$ cat src/rtl/fifo_write_arbiter.sv
// Round-robin burst arbiter: N requesters share one FIFO write port, up to MAX_BURST beats per grant.
// Beats are zero-latency (gnt/fifo_wr_en combinational); fifo_full stalls the burst in place without losing ownership.
module fifo_write_arbiter #(
   parameter int W         = 8,
   parameter int N         = 4,
   parameter int MAX_BURST = 4
) (
   input  logic                 clk,
   input  logic                 rst,
   input  logic [N-1:0]         req,
   input  logic [N*W-1:0]       din,
   output logic [N-1:0]         gnt,
   input  logic                 fifo_full,
   output logic                 fifo_wr_en,
   output logic [W-1:0]         fifo_din,
   output logic [$clog2(N)-1:0] owner,
   output logic                 busy
);

   localparam int OW = $clog2(N);
   localparam int CW = $clog2(MAX_BURST + 1);

   typedef enum logic {
      IDLE  = 1'b0,
      BURST = 1'b1
   } state_e;

   state_e          state_q, state_d;
   logic [OW-1:0]   rr_ptr_q, rr_ptr_d;
   logic [OW-1:0]   owner_q, owner_d;
   logic [CW-1:0]   beat_cnt_q, beat_cnt_d;

   logic [W-1:0]    din_w [N];
   logic [OW-1:0]   owner_nxt;
   logic [OW-1:0]   pick;
   logic [OW-1:0]   cand;
   logic            pick_vld;
   logic            own_req;
   logic            beat;
   logic            last_beat;
   int              cand_i;

   for (genvar g = 0; g < N; g++) begin : g_unpack
      assign din_w[g] = din[g*W +: W];
   end

   assign own_req   = req[owner_q];
   assign beat      = (state_q == BURST) && own_req && !fifo_full;
   assign last_beat = beat && (beat_cnt_q == CW'(MAX_BURST - 1));
   assign owner_nxt = (owner_q == OW'(N - 1)) ? '0 : owner_q + OW'(1);

   // Scan rr_ptr, rr_ptr+1, ... with wrap; first set request wins.
   always_comb begin
      pick     = '0;
      pick_vld = 1'b0;
      cand_i   = 0;
      cand     = '0;
      for (int i = 0; i < N; i++) begin
         cand_i = int'(rr_ptr_q) + i;
         if (cand_i >= N) begin
            cand_i = cand_i - N;
         end
         cand = OW'(cand_i);
         if (!pick_vld && req[cand]) begin
            pick     = cand;
            pick_vld = 1'b1;
         end
      end
   end

   always_ff @(posedge clk or negedge rst) begin
      if (!rst) begin
         state_q    <= IDLE;
         rr_ptr_q   <= '0;
         owner_q    <= '0;
         beat_cnt_q <= '0;
      end else begin
         state_q    <= state_d;
         rr_ptr_q   <= rr_ptr_d;
         owner_q    <= owner_d;
         beat_cnt_q <= beat_cnt_d;
      end
   end

   always_comb begin
      state_d    = state_q;
      rr_ptr_d   = rr_ptr_q;
      owner_d    = owner_q;
      beat_cnt_d = beat_cnt_q;
      case (state_q)
         IDLE: begin
            if (!fifo_full && pick_vld) begin
               owner_d    = pick;
               beat_cnt_d = '0;
               state_d    = BURST;
            end
         end
         BURST: begin
            if (beat) begin
               beat_cnt_d = beat_cnt_q + CW'(1);
            end
            // A dropped request or a full burst both hand priority to the next index.
            if (!own_req || last_beat) begin
               state_d  = IDLE;
               rr_ptr_d = owner_nxt;
            end
         end
         default: begin
            state_d = IDLE;
         end
      endcase
   end

   always_comb begin
      gnt        = '0;
      fifo_wr_en = 1'b0;
      busy       = (state_q == BURST);
      if (beat) begin
         gnt[owner_q] = 1'b1;
         fifo_wr_en   = 1'b1;
      end
   end

   assign fifo_din = din_w[owner_q];
   assign owner    = owner_q;

endmodule

$ cat config.mk
export PLATFORM = ihp-sg13g2
export DESIGN_NAME = fifo_write_arbiter
export DESIGN_NICKNAME = d
export VERILOG_FILES = /design/src/rtl/fifo_write_arbiter.sv
export SDC_FILE = /design/constraint.sdc
export NUM_CORES = 1
export LEC_CHECK = 0
export BUFFER_PORTS_ARGS = -buffer_cell sg13g2_buf_4
export CORE_AREA = 35 35 98 101
export CTS_CLUSTER_DIAMETER = 80
export DETAILED_ROUTE_END_ITERATION = 8
export DIE_AREA = 0 0 133 136
export GPL_ROUTABILITY_DRIVEN = 0
export HOLD_SLACK_MARGIN = 0.05
export PLACE_DENSITY = 0.69
export SLEW_MARGIN = 20
export SYNTH_ARGS = -nofsm -noshare
export SYNTH_HDL_FRONTEND = slang
export SYNTH_SLANG_ARGS = --single-unit
$ cat constraint.sdc
create_clock -name clk -period 1.2 [get_ports clk]
set_input_delay 0.06 -clock clk [delete_from_list [all_inputs] [get_ports clk]]
set_output_delay 0.06 -clock clk [all_outputs]
set_load 0.05 [all_outputs]
== Word-level counts from Yosys, hierarchy flattened ==
Index checks and enable logic that the tools add are counted.
Word-level totals
  word-level logic and storage cells: 83
  register bits after elaboration: 8
  output and inout port bits: 16
  bits of input ports: 39
Operators by class
  multiplexer cells: 36
  bitwise logic cells: 2
  $lt $le $gt $ge: 11
  $add $sub $neg: 9
  reduce and logical (&&, ||, !) cells: 17
  equal/unequal tests: 4
Operator list (number)
  2-to-1 mux 2 bit: 9
  binary-select mux 8 bit (select 2 bit): 1
  2-to-1 mux 8 bit: 2
  < comparator 2 x 3 -> 1 bit (second input constant): 5
  2-to-1 mux 1 bit: 13
  greater-or-equal comparator 3 bit (second input constant): 4
  binary-select mux 1 bit (select 2 bit): 5
  logical AND 1 bit: 8
  subtractor 2 x 1 -> 2 bit (second input constant): 4
  adder 2 x 2 -> 3 bit (second input constant): 2
  2-to-1 mux 3 bit: 2
  case mux 3 bit (2 select lines): 1
  AND reduction 2 bit: 3
  zero test 1 bit: 5
  2-to-1 mux 4 bit: 1
  adder 2 x 1 -> 3 bit (second input constant): 1
  adder 3 x 1 -> 3 bit (second input constant): 1
  == test 3 x 2 -> 1 bit (second input constant): 1
  greater-or-equal comparator 2 x 3 -> 1 bit (second input constant): 1
  inverter 2 -> 3 bit: 1
  adder 2 x 1 -> 2 bit (second input constant): 1
  demux 1 bit (select 2 bit): 1
  == test 2 bit (second input constant): 1
  greater-or-equal comparator 2 x 1 -> 1 bit (second input constant): 1
  other kinds (5): 5

== Longest topological paths before layout ==
Gate-level depths: netlist of run 1.
  depth after elaboration: 17
  depth in mapped cells: 5
  mapped depth without buffers: 4

== Worst setup path after synthesis of run 1 ==
No wires, ideal clock.
  path type: reg-to-output
  start: reg owner_q[1], in the netlist owner[1]
  end: out gnt[1]
  cell stages (with the launch flop): 5
  arrival time: 1.135 ns
  required time: 1.140 ns
  path slack: 0.005 ns
  buffers on the path: 1
  cells stage by stage: dfrbpq_1 -> buf_8 -> mux2_2 -> nand3_1 -> nor2_1
Between the ends
  longest elaborated chain between the ends: 5
  elaborated cells between the ends (all ways): 10
  classes of those cells: order compare: 2; mux: 5; reduce/logical: 3
RTL lines
  start: declaration: line 30  | logic [OW-1:0] owner_q, owner_d;
  start signal: assignment: line 80  | owner_q <= owner_d;
  < comparator 2 x 3 -> 1 bit (not written as such), or another cell as far along: line 119  | gnt[owner_q] = 1'b1;
  logical AND 1 bit (not written as such) / 2-to-1 mux 1 bit (equally long branches): line 119, 47
  2-to-1 mux 1 bit (not written as such) / logical AND 1 bit (equally long branches): line 119, 48
  demux 1 bit (select 2 bit) / logical AND 1 bit (equally long branches): line 119, 48
  2-to-1 mux 4 bit *: line 118  | if (beat) begin
  end: declaration: line 12  | output logic [N-1:0] gnt,
Mark *: on every way between the ends. The rest lies on a longest branch, timed or not. The select of a mux whose other input is x is not followed.

== Worst setup path in the final report of run 1 ==
  start: reg state_q, in the netlist busy
  end: out gnt[3]
Between the ends
  longest elaborated chain between the ends: 3
RTL lines
  start: declaration: line 28  | state_e state_q, state_d;
  start signal: assignment: line 78  | state_q <= state_d;
  logical AND 1 bit (2 in a row): line 48  | assign beat = (state_q == BURST) && own_req && !fifo_full;
  2-to-1 mux 4 bit: line 118
Every way passes these cells.

==> flow_metrics.tcl, run 1 <==
set metrics [dict create \
    post-dp-hpwl_um 4490 \
    metal3WireLength_um 1550 \
    grt_usage_pct 3.75 \
    clk_latency_ns 0.16 \
    avgSynthCellArea_sq_um 17.6 \
    synthDistinctLibCells 25 \
    slew_violations 0 \
    crit_slowest_cell "dfrbpq_1" \
    crit_path_end_kind "output port" \
    dieHeight_um 136 \
    crit_buf_inv 2 \
    fin_hold_ws_ns 0.115 \
    nWellTaps 0 \
    mostFrequentLayoutCell "buf_4" \
    worst_ep_arrival_time_ns 1.04 \
    nFillCells 207 \
    crit_family "simple AND/OR/NAND/NOR gates" \
    setup_slack_ns 0.0986 \
    cts_root_buffer "buf_2" \
    p_per_area_mw_per_mm2 1020 \
    die-area_sq_mm 0.0181 \
    crit_required_ns 1.14 \
    synth_nets 115 \
    area_delta_synth_final_pct 61.8 \
    finalSetupTns_ns 0 \
    tightestPinTransition_ns 0.186 \
    io_pins 55 \
    numCtsBuffers 3 \
    synth_simple_gate_area_share_pct 23.0 \
    muxShareOfSynthArea_pct 32.5 \
    first_pass_iters 4 \
    hold_buffers 0 \
    synth_top_area_share_pct 29.3 \
    portBuffers 54 \
    ant_nets 0 \
    drt-metal2-wl_um 3400 \
    grt_max_degree 9 \
    synth_top_cell_by_area "dfrbpq_1" \
    core_sq_mm 0.00380 \
    place_inst 132 \
    pre_cts_ws_ns 0.168 \
    period_share_pct 91.8 \
    setup_viol 0 \
    path_cells "nor2b_1 > nand3_1 > buf_1 > nor2_1 > buf_4" \
    synth_compound_area_share_pct 8.96 \
    slowest_delay_ns 0.19 \
    grt_pass1_vias 832 \
    clk_pin_slew_worst_paths_ns 0.05 \
    relSlewSlack_pct 92.6 \
    yosysWarnings 1 \
    die_w_um 133 \
    rsz0062_at_grt "false" \
    clock-sinks 8 \
    num_rows 16 \
    antenna_found_initial 0 \
    htreeDepth 1 \
    wl_per_cell_um 36.8 \
    p_leak_nw 122 \
    status "finished, final reports clean" \
    overflow 0 \
    synthCells 76 \
    vias_per_cell 5.67 \
    path_class "register to output port" \
    worstSetupStartpointType "register" \
    drive_gt1_share_pct 44.4 \
    layout.cells.non_filler 135 \
    wl_um 4970 \
    cts_tree "done" \
    clock_path_buffers 2 \
    drv_cap 0 \
    grt_pass1_wl_um 6920 \
    initial_core_util_pct 35.1 \
    fmax_mhz 908 \
    synthXorXnorAreaFrac_pct 1.09 \
    fin_area_sq_mm 0.00216 \
    synth_comb_area_leader "multiplexers" \
    path_max_fanout 5 \
    hold_viol_final 0 \
    synth_seq_cells 8 \
    dpl-instance-area_sq_mm 0.00212 \
    num_vias 765 \
    drv_fanout 0 \
    wl_metal4_um 15 \
    syn_area_sq_mm 0.00134 \
    mostFrequentLayoutCells "buf_4 (54), mux4_1 (8), dfrbpq_1 (8), nor2_1 (7), mux2_1 (6)" \
    num_antenna_cells 0 \
    postCtsSetupRepairBufs 0 \
    fin_nets 176 \
    drt_iter0_drc 22 \
    total_power_mw 2.21 \
    hold_class "primary input to asynchronous set/reset pin" \
    fin_worst_skew_ns 0.00531 \
    synth_seq_area_share_pct 29.3 \
    utilization_pct 56.8 \
    synth.area.top_cells "dfrbpq_1 (29%), mux4_1 (23%), mux2_1 (8.2%)" \
    fin_crit_ns 1.10 \
    vdd_drop_max_mv 11.1 \
    drc_errors 0 \
]
[flip-flops by register name, indices dropped and copies added (netlist names)]
register	count
beat_cnt_q	3
rr_ptr_q	2
busy	1
owner	2
[per-layer routing]
metal   global-route usage [%]  share of wire (%)  up-vias
Metal1                       -                  -      425
Metal2                    11.5                 68      332
Metal3                    4.38                 31        8
Metal4                       0               0.30        0
Metal5                       0                  0        -
[cells in the mapped netlist (all sizes together)]
cell type	n
xor2	1
a21o	3
a221oi	1
inv	4
nand4	1
dfrbpq	8
a21oi	3
nand3b	1
or3	2
mux2	7
a22oi	2
nor3	1
mux4	8
nand2b	3
nor2	7
nand2	4
nor2b	3
o21ai	2
and3	2
nand3	5
nor4	4
buf	4
[kinds of logic (layout without fill, tap and decap cells)]
| logic type | after synthesis | count (layout) |
|---|---|---|
| buffers and inverters | 8 | 67 |
| XOR/XNOR | 1 | 1 |
| flip-flops | 8 | 8 |
| AND/OR/NAND/NOR | 33 | 33 |
| AO/OA/AOI/OAI | 11 | 11 |
| multiplexers | 15 | 15 |
[worst paths after layout]
path	cells after the start	to	from	slack, ns
max reg2reg	5	beat_cnt_q[2]	owner[1]	0.16
max in group asynchronous	1	owner[1]	rst	1.06
min	1	beat_cnt_q[0]	rst	0.12
min reg2reg	1	beat_cnt_q[0]	beat_cnt_q[0]	0.33
max	5	gnt[3]	busy	0.1
min in group clk	4	owner[0]	req[1]	0.17
[area by class of cell]
cell class	count	area (sq um)	area share (%)
multi-input cells	60	875	40.5
clock buffers	3	27.2	1.26
inverters	4	21.8	1.01
flip-flops and latches	8	392	18.1
repair buffers	60	846	39.1
[power by group]
part / internal [mW] / switching [mW]
clock: 0.0494 / 0.0585
sequential: 0.535 / 0.100
combinational: 0.728 / 0.738
[timing repair]
| item | 4_1_cts | 5_1_grt |
|---|---|---|
| gates resized for setup | 1 | 2 |
| gates cloned | 0 | 0 |
| endpoints found under the setup margin | 2 | 4 |
No activity file was read; power rests on OpenSTA's default activity.
==> run 2: changes to the inputs <==
==> constraint.sdc (replaced) <==
create_clock -name clk -period 1.1 [get_ports clk]
set_input_delay 0.055 -clock clk [delete_from_list [all_inputs] [get_ports clk]]
set_output_delay 0.055 -clock clk [all_outputs]
set_load 0.05 [all_outputs]
==> flow_metrics.tcl, run 2 (same netlist as run 1, synthesis figures left out) <==
set metrics [dict create \
    status "finished, final reports clean" \
    pre_cts_ws_ns 0.0868 \
    clock-sinks 8 \
    drv_cap 0 \
    drt_iter0_drc 37 \
    fmax_mhz 945 \
    fin_nets 180 \
    fin_crit_ns 1.06 \
    dieHeight_um 136 \
    setup_viol 0 \
    largest_reg_flops 3 \
    p_clk_share_pct 5.4 \
    ant_nets 0 \
    io_pins 55 \
    grt_max_degree 9 \
    nWellTaps 0 \
    mostFrequentLayoutCell "buf_4" \
    setup_slack_ns 0.0420 \
    num_antenna_cells 0 \
    power.internal_mw 1.45 \
    core_sq_mm 0.00380 \
    num_vias 805 \
    drive_gt1_share_pct 43.6 \
    worstSetupStartpointType "register" \
    period_share_pct 96.2 \
    hold_class "primary input to asynchronous set/reset pin" \
    path_max_fanout 8 \
    p_per_area_mw_per_mm2 1100 \
    antenna_found_initial 0 \
    grt_pass1_wl_um 7230 \
    path_class "register to output port" \
    overflow 0 \
    slew_violations 0 \
    clock_path_buffers 2 \
    regMostFlops "beat_cnt_q" \
    crit_required_ns 1.04 \
    seq_power_share_pct 28.5 \
    worst_ep_arrival_time_ns 1.00 \
    fin_area_sq_mm 0.00220 \
    hold_buffers 0 \
    startpoint "owner[1]" \
    vdd_drop_max_mv 8.15 \
    num_rows 16 \
    hold_viol_final 0 \
    clk_latency_ns 0.16 \
    wl_per_cell_um 36.0 \
    rsz0062_at_grt "true" \
    drc_errors 0 \
    p_leak_nw 119 \
    multi_input_area_sq_um 878 \
    seqCellArea_sq_um 394 \
    wl_um 5040 \
    switching_share_pct 40.4 \
    fin_hold_ws_ns 0.116 \
    p_comb_share_pct 66.1 \
    nFillCells 214 \
    vias_per_cell 5.75 \
    clk_pin_slew_worst_paths_ns 0.05 \
    layout.cells.non_filler 140 \
    drv_fanout 0 \
    die-area_sq_mm 0.0181 \
    cts_tree "done" \
    grt_pass1_vias 859 \
    dpl-instance-area_sq_mm 0.00213 \
    cts_root_buffer "buf_2" \
    post-dp-hpwl_um 4580 \
    reg2reg_from "owner[1]" \
    crit_path_end_kind "output port" \
    tightestPinTransition_ns 0.186 \
    initial_core_util_pct 35.1 \
    die_w_um 133 \
    numCtsBuffers 3 \
    portBuffers 54 \
    area_delta_synth_final_pct 65.1 \
    htreeDepth 1 \
    relSlewSlack_pct 92.6 \
    first_pass_iters 4 \
    grt_usage_pct 3.86 \
    p_switching_uw 979 \
    place_inst 134 \
    mostFrequentLayoutCells "buf_4 (52), buf_1 (10), mux4_1 (8), nor2_1 (7), dfrbpq_1 (7)" \
    fin_worst_skew_ns 0.000370 \
]
## run 2: cell count changes in the layout (fill, tap and decap cells not counted)
| cell | before | now |
|---|---|---|
| dfrbpq_2 | 0 | 1 |
| buf_8 | 1 | 2 |
| buf_1 | 4 | 10 |
| nor2b_1 | 3 | 2 |
| nor2b_2 | 0 | 1 |
| buf_4 | 54 | 52 |
| dfrbpq_1 | 8 | 7 |
## run 2: metrics by stage
step / TNS (ns) / utilization [%] / power [mW]
4_1_cts: 0 / 57.4 / 2.43
2_1_floorplan: -0.322 / - / 1.79
3_3_place_gp: 0 / 56.1 / 2.27
6_report: 0 / 58.0 / 2.42
3_5_place_dp: 0 / 56.1 / 2.29
5_1_grt: -0.0716 / 58.0 / 2.53
## run 2: metal layers
metal,part of all wire [%],wire (um),up-vias,global-route usage [%]
Metal4,2.1,104,0,0.228
Metal2,67,3400,359,11.6
Metal1,-,-,435,-
Metal5,0,0,-,0
Metal3,30,1540,11,4.48
## run 2: layout make-up
class	count	share of cell area, %
Clock buffer	4	1.56
Inverter	4	0.988
Sequential cell	8	17.9
Timing Repair Buffer	64	39.8
Multi-Input combinational cell	60	39.8
## run 2: worst paths after layout
kind                                      end  slack, ns  cells after the start
worst max-delay path              fifo_din[6]       0.04                      4
worst min-delay path            beat_cnt_q[0]       0.12                      1
worst max register to register    rr_ptr_q[1]       0.13                      4
worst min register to register  beat_cnt_q[2]       0.32                      2
max in group asynchronous         rr_ptr_q[1]       0.96                      1
min in group clk                     owner[1]       0.16                      4
## run 2: what timing repair did
action / CTS / global route
endpoints found under the hold margin: 0 / 0
endpoints found under the setup margin: 12 / 5
setup buffers: 2 / 0
pin swaps: 2 / 1
gates resized for setup: 1 / 3
## run 2: critical path: stages (launching register included)
cell and delay, ns:
dfrbpq_2 0.22, buf_2 0.19, buf_1 0.16, mux4_1 0.16, buf_4 0.11
## run 2: power by group through the flow
stage / Combinational (mW) / Sequential (mW) / Clock, mW
floorplan: 1.04 / 0.758 / 0
global placement: 1.58 / 0.693 / 0
detailed placement: 1.59 / 0.695 / 0
CTS: 1.60 / 0.691 / 0.133
global route: 1.68 / 0.707 / 0.143
finish: 1.60 / 0.691 / 0.131
==> run 3: changes to the inputs <==
--- a/config.mk
+++ b/config.mk
@@ -7,6 +7,7 @@
 export LEC_CHECK = 0
 export BUFFER_PORTS_ARGS = -buffer_cell sg13g2_buf_4
 export CORE_AREA = 35 35 98 101
+export CTS_BUF_LIST = sg13g2_buf_8 sg13g2_buf_16
 export CTS_CLUSTER_DIAMETER = 80
 export DETAILED_ROUTE_END_ITERATION = 8
 export DIE_AREA = 0 0 133 136
==> flow_metrics.tcl, run 3 (same netlist as run 1, synthesis figures left out) <==
set metrics [dict create \
    p_clk_share_pct 11.0 \
    nWellTaps 0 \
    place_inst 134 \
    grt_max_degree 9 \
    grt_usage_pct 3.85 \
    wl_um 5080 \
    path_max_fanout 5 \
    htreeDepth 1 \
    mostFrequentLayoutCell "buf_4" \
    slew_violations 0 \
    antenna_found_initial 0 \
    cts_root_buffer "buf_8" \
    hold_class "primary input to asynchronous set/reset pin" \
    drt_iter0_drc 33 \
    clock_path_buffers 2 \
    drive_gt1_share_pct 42.4 \
    worst_ep_arrival_time_ns 0.97 \
    use_metal4_pct 0.228 \
    seq_power_share_pct 26.8 \
    ant_nets 0 \
    wl_per_cell_um 35.3 \
    crit_path_end_kind "output port" \
    num_rows 16 \
    vdd_drop_max_mv 7.72 \
    grt_pass1_vias 861 \
    fin_crit_ns 1.03 \
    path_class "register to output port" \
    die_w_um 133 \
    fin_nets 184 \
    reg2reg_from "owner[1]" \
    setup_slack_ns 0.0711 \
    use_metal3_pct 4.48 \
    drc_errors 0 \
    p_switching_uw 996 \
    power.internal_mw 1.59 \
    numCtsBuffers 3 \
    hold_buffers 0 \
    total_power_mw 2.58 \
    status "finished, final reports clean" \
    fin_area_sq_mm 0.00226 \
    num_antenna_cells 0 \
    dpl-instance-area_sq_mm 0.00213 \
    clk_pin_slew_worst_paths_ns 0.02 \
    worstSetupStartpointType "register" \
    switching_share_pct 38.5 \
    p_per_area_mw_per_mm2 1140 \
    use_metal2_pct 11.6 \
    initial_core_util_pct 35.1 \
    post-dp-hpwl_um 4580 \
    fin_worst_skew_ns 0.000394 \
    portBuffers 54 \
    area_delta_synth_final_pct 69.0 \
    p_comb_share_pct 62.2 \
    io_pins 55 \
    hold_viol_final 0 \
    startpoint "owner[1]" \
    overflow 0 \
    grt_pass1_wl_um 7210 \
    vias_per_cell 5.68 \
    fmax_mhz 972 \
    num_vias 818 \
    fin_hold_ws_ns 0.154 \
    rsz0062_at_grt "true" \
    layout.cells.non_filler 144 \
    crit_required_ns 1.04 \
    largest_reg_flops 3 \
    dieHeight_um 136 \
    mostFrequentLayoutCells "buf_4 (54), buf_1 (13), mux4_1 (8), nor2_1 (7), dfrbpq_1 (7)" \
    tightestPinTransition_ns 0.187 \
    core_sq_mm 0.00380 \
    setup_viol 0 \
    drv_fanout 0 \
    die-area_sq_mm 0.0181 \
    relSlewSlack_pct 92.5 \
    cts_tree "done" \
    clk_latency_ns 0.12 \
    first_pass_iters 4 \
    regMostFlops "beat_cnt_q" \
    pre_cts_ws_ns 0.0868 \
    drv_cap 0 \
    grt_busiest_layer "Metal2" \
    p_leak_nw 116 \
    period_share_pct 93.5 \
    clock-sinks 8 \
]
-- run 3: cell count changes in the layout (fill, tap and decap cells not counted) --
cell	delta
buf_1	+3
buf_2	-3
buf_4	+2
buf_8	+1
inv_1	+1
-- run 3: power by group through the flow --
stage / registers (mW) / logic (mW) / clock network (mW)
3_3_place_gp: 0.693 / 1.58 / 0
4_1_cts: 0.694 / 1.60 / 0.289
6_report: 0.693 / 1.61 / 0.285
5_1_grt: 0.710 / 1.69 / 0.300
3_5_place_dp: 0.695 / 1.59 / 0
2_1_floorplan: 0.758 / 1.04 / 0
-- run 3: area by class of cell --
type,count,area [sq um]
fillers,212,1550
clock inverters,1,5.44
repair buffers,68,887
clock buffers,3,70.8
multi-input cells,60,878
inverters,4,21.8
flip-flops and latches,8,394
-- run 3: what timing repair did --
item	CTS	global route
pin swaps	0	2
resized for setup	1	1
endpoints found under the setup margin	10	5
setup buffers	0	6
-- run 3: per-stage QoR --
step	setup TNS, ns	utilization (%)
2_1_floorplan	-0.322	-
3_3_place_gp	0	56.1
3_5_place_dp	0	56.1
4_1_cts	0	58.1
5_1_grt	-0.0214	59.4
6_report	0	59.4
-- run 3: layer usage --
| metal | vias up | wire length, um |
|---|---|---|
| Metal5 | - | 0 |
| Metal1 | 442 | - |
| Metal3 | 8 | 1540 |
| Metal2 | 368 | 3460 |
| Metal4 | 0 | 78 |
-- run 3: worst max-delay path, cell delays in order (launching register included) --
cell	delay, ns
dfrbpq_2	0.20
mux2_2	0.16
nand3_1	0.16
buf_1	0.13
nor2_1	0.07
buf_4	0.14
-- run 3: path summary, 6_finish.rpt --
path                                      end  slack (ns)  cells after the start
worst max-delay path                   gnt[1]        0.07                      5
worst min-delay path            beat_cnt_q[0]        0.15                      1
worst max register to register  beat_cnt_q[2]        0.09                      6
worst min register to register  beat_cnt_q[2]        0.32                      2
max in group asynchronous         rr_ptr_q[1]        0.92                      1
min in group clk                     owner[1]        0.20                      4
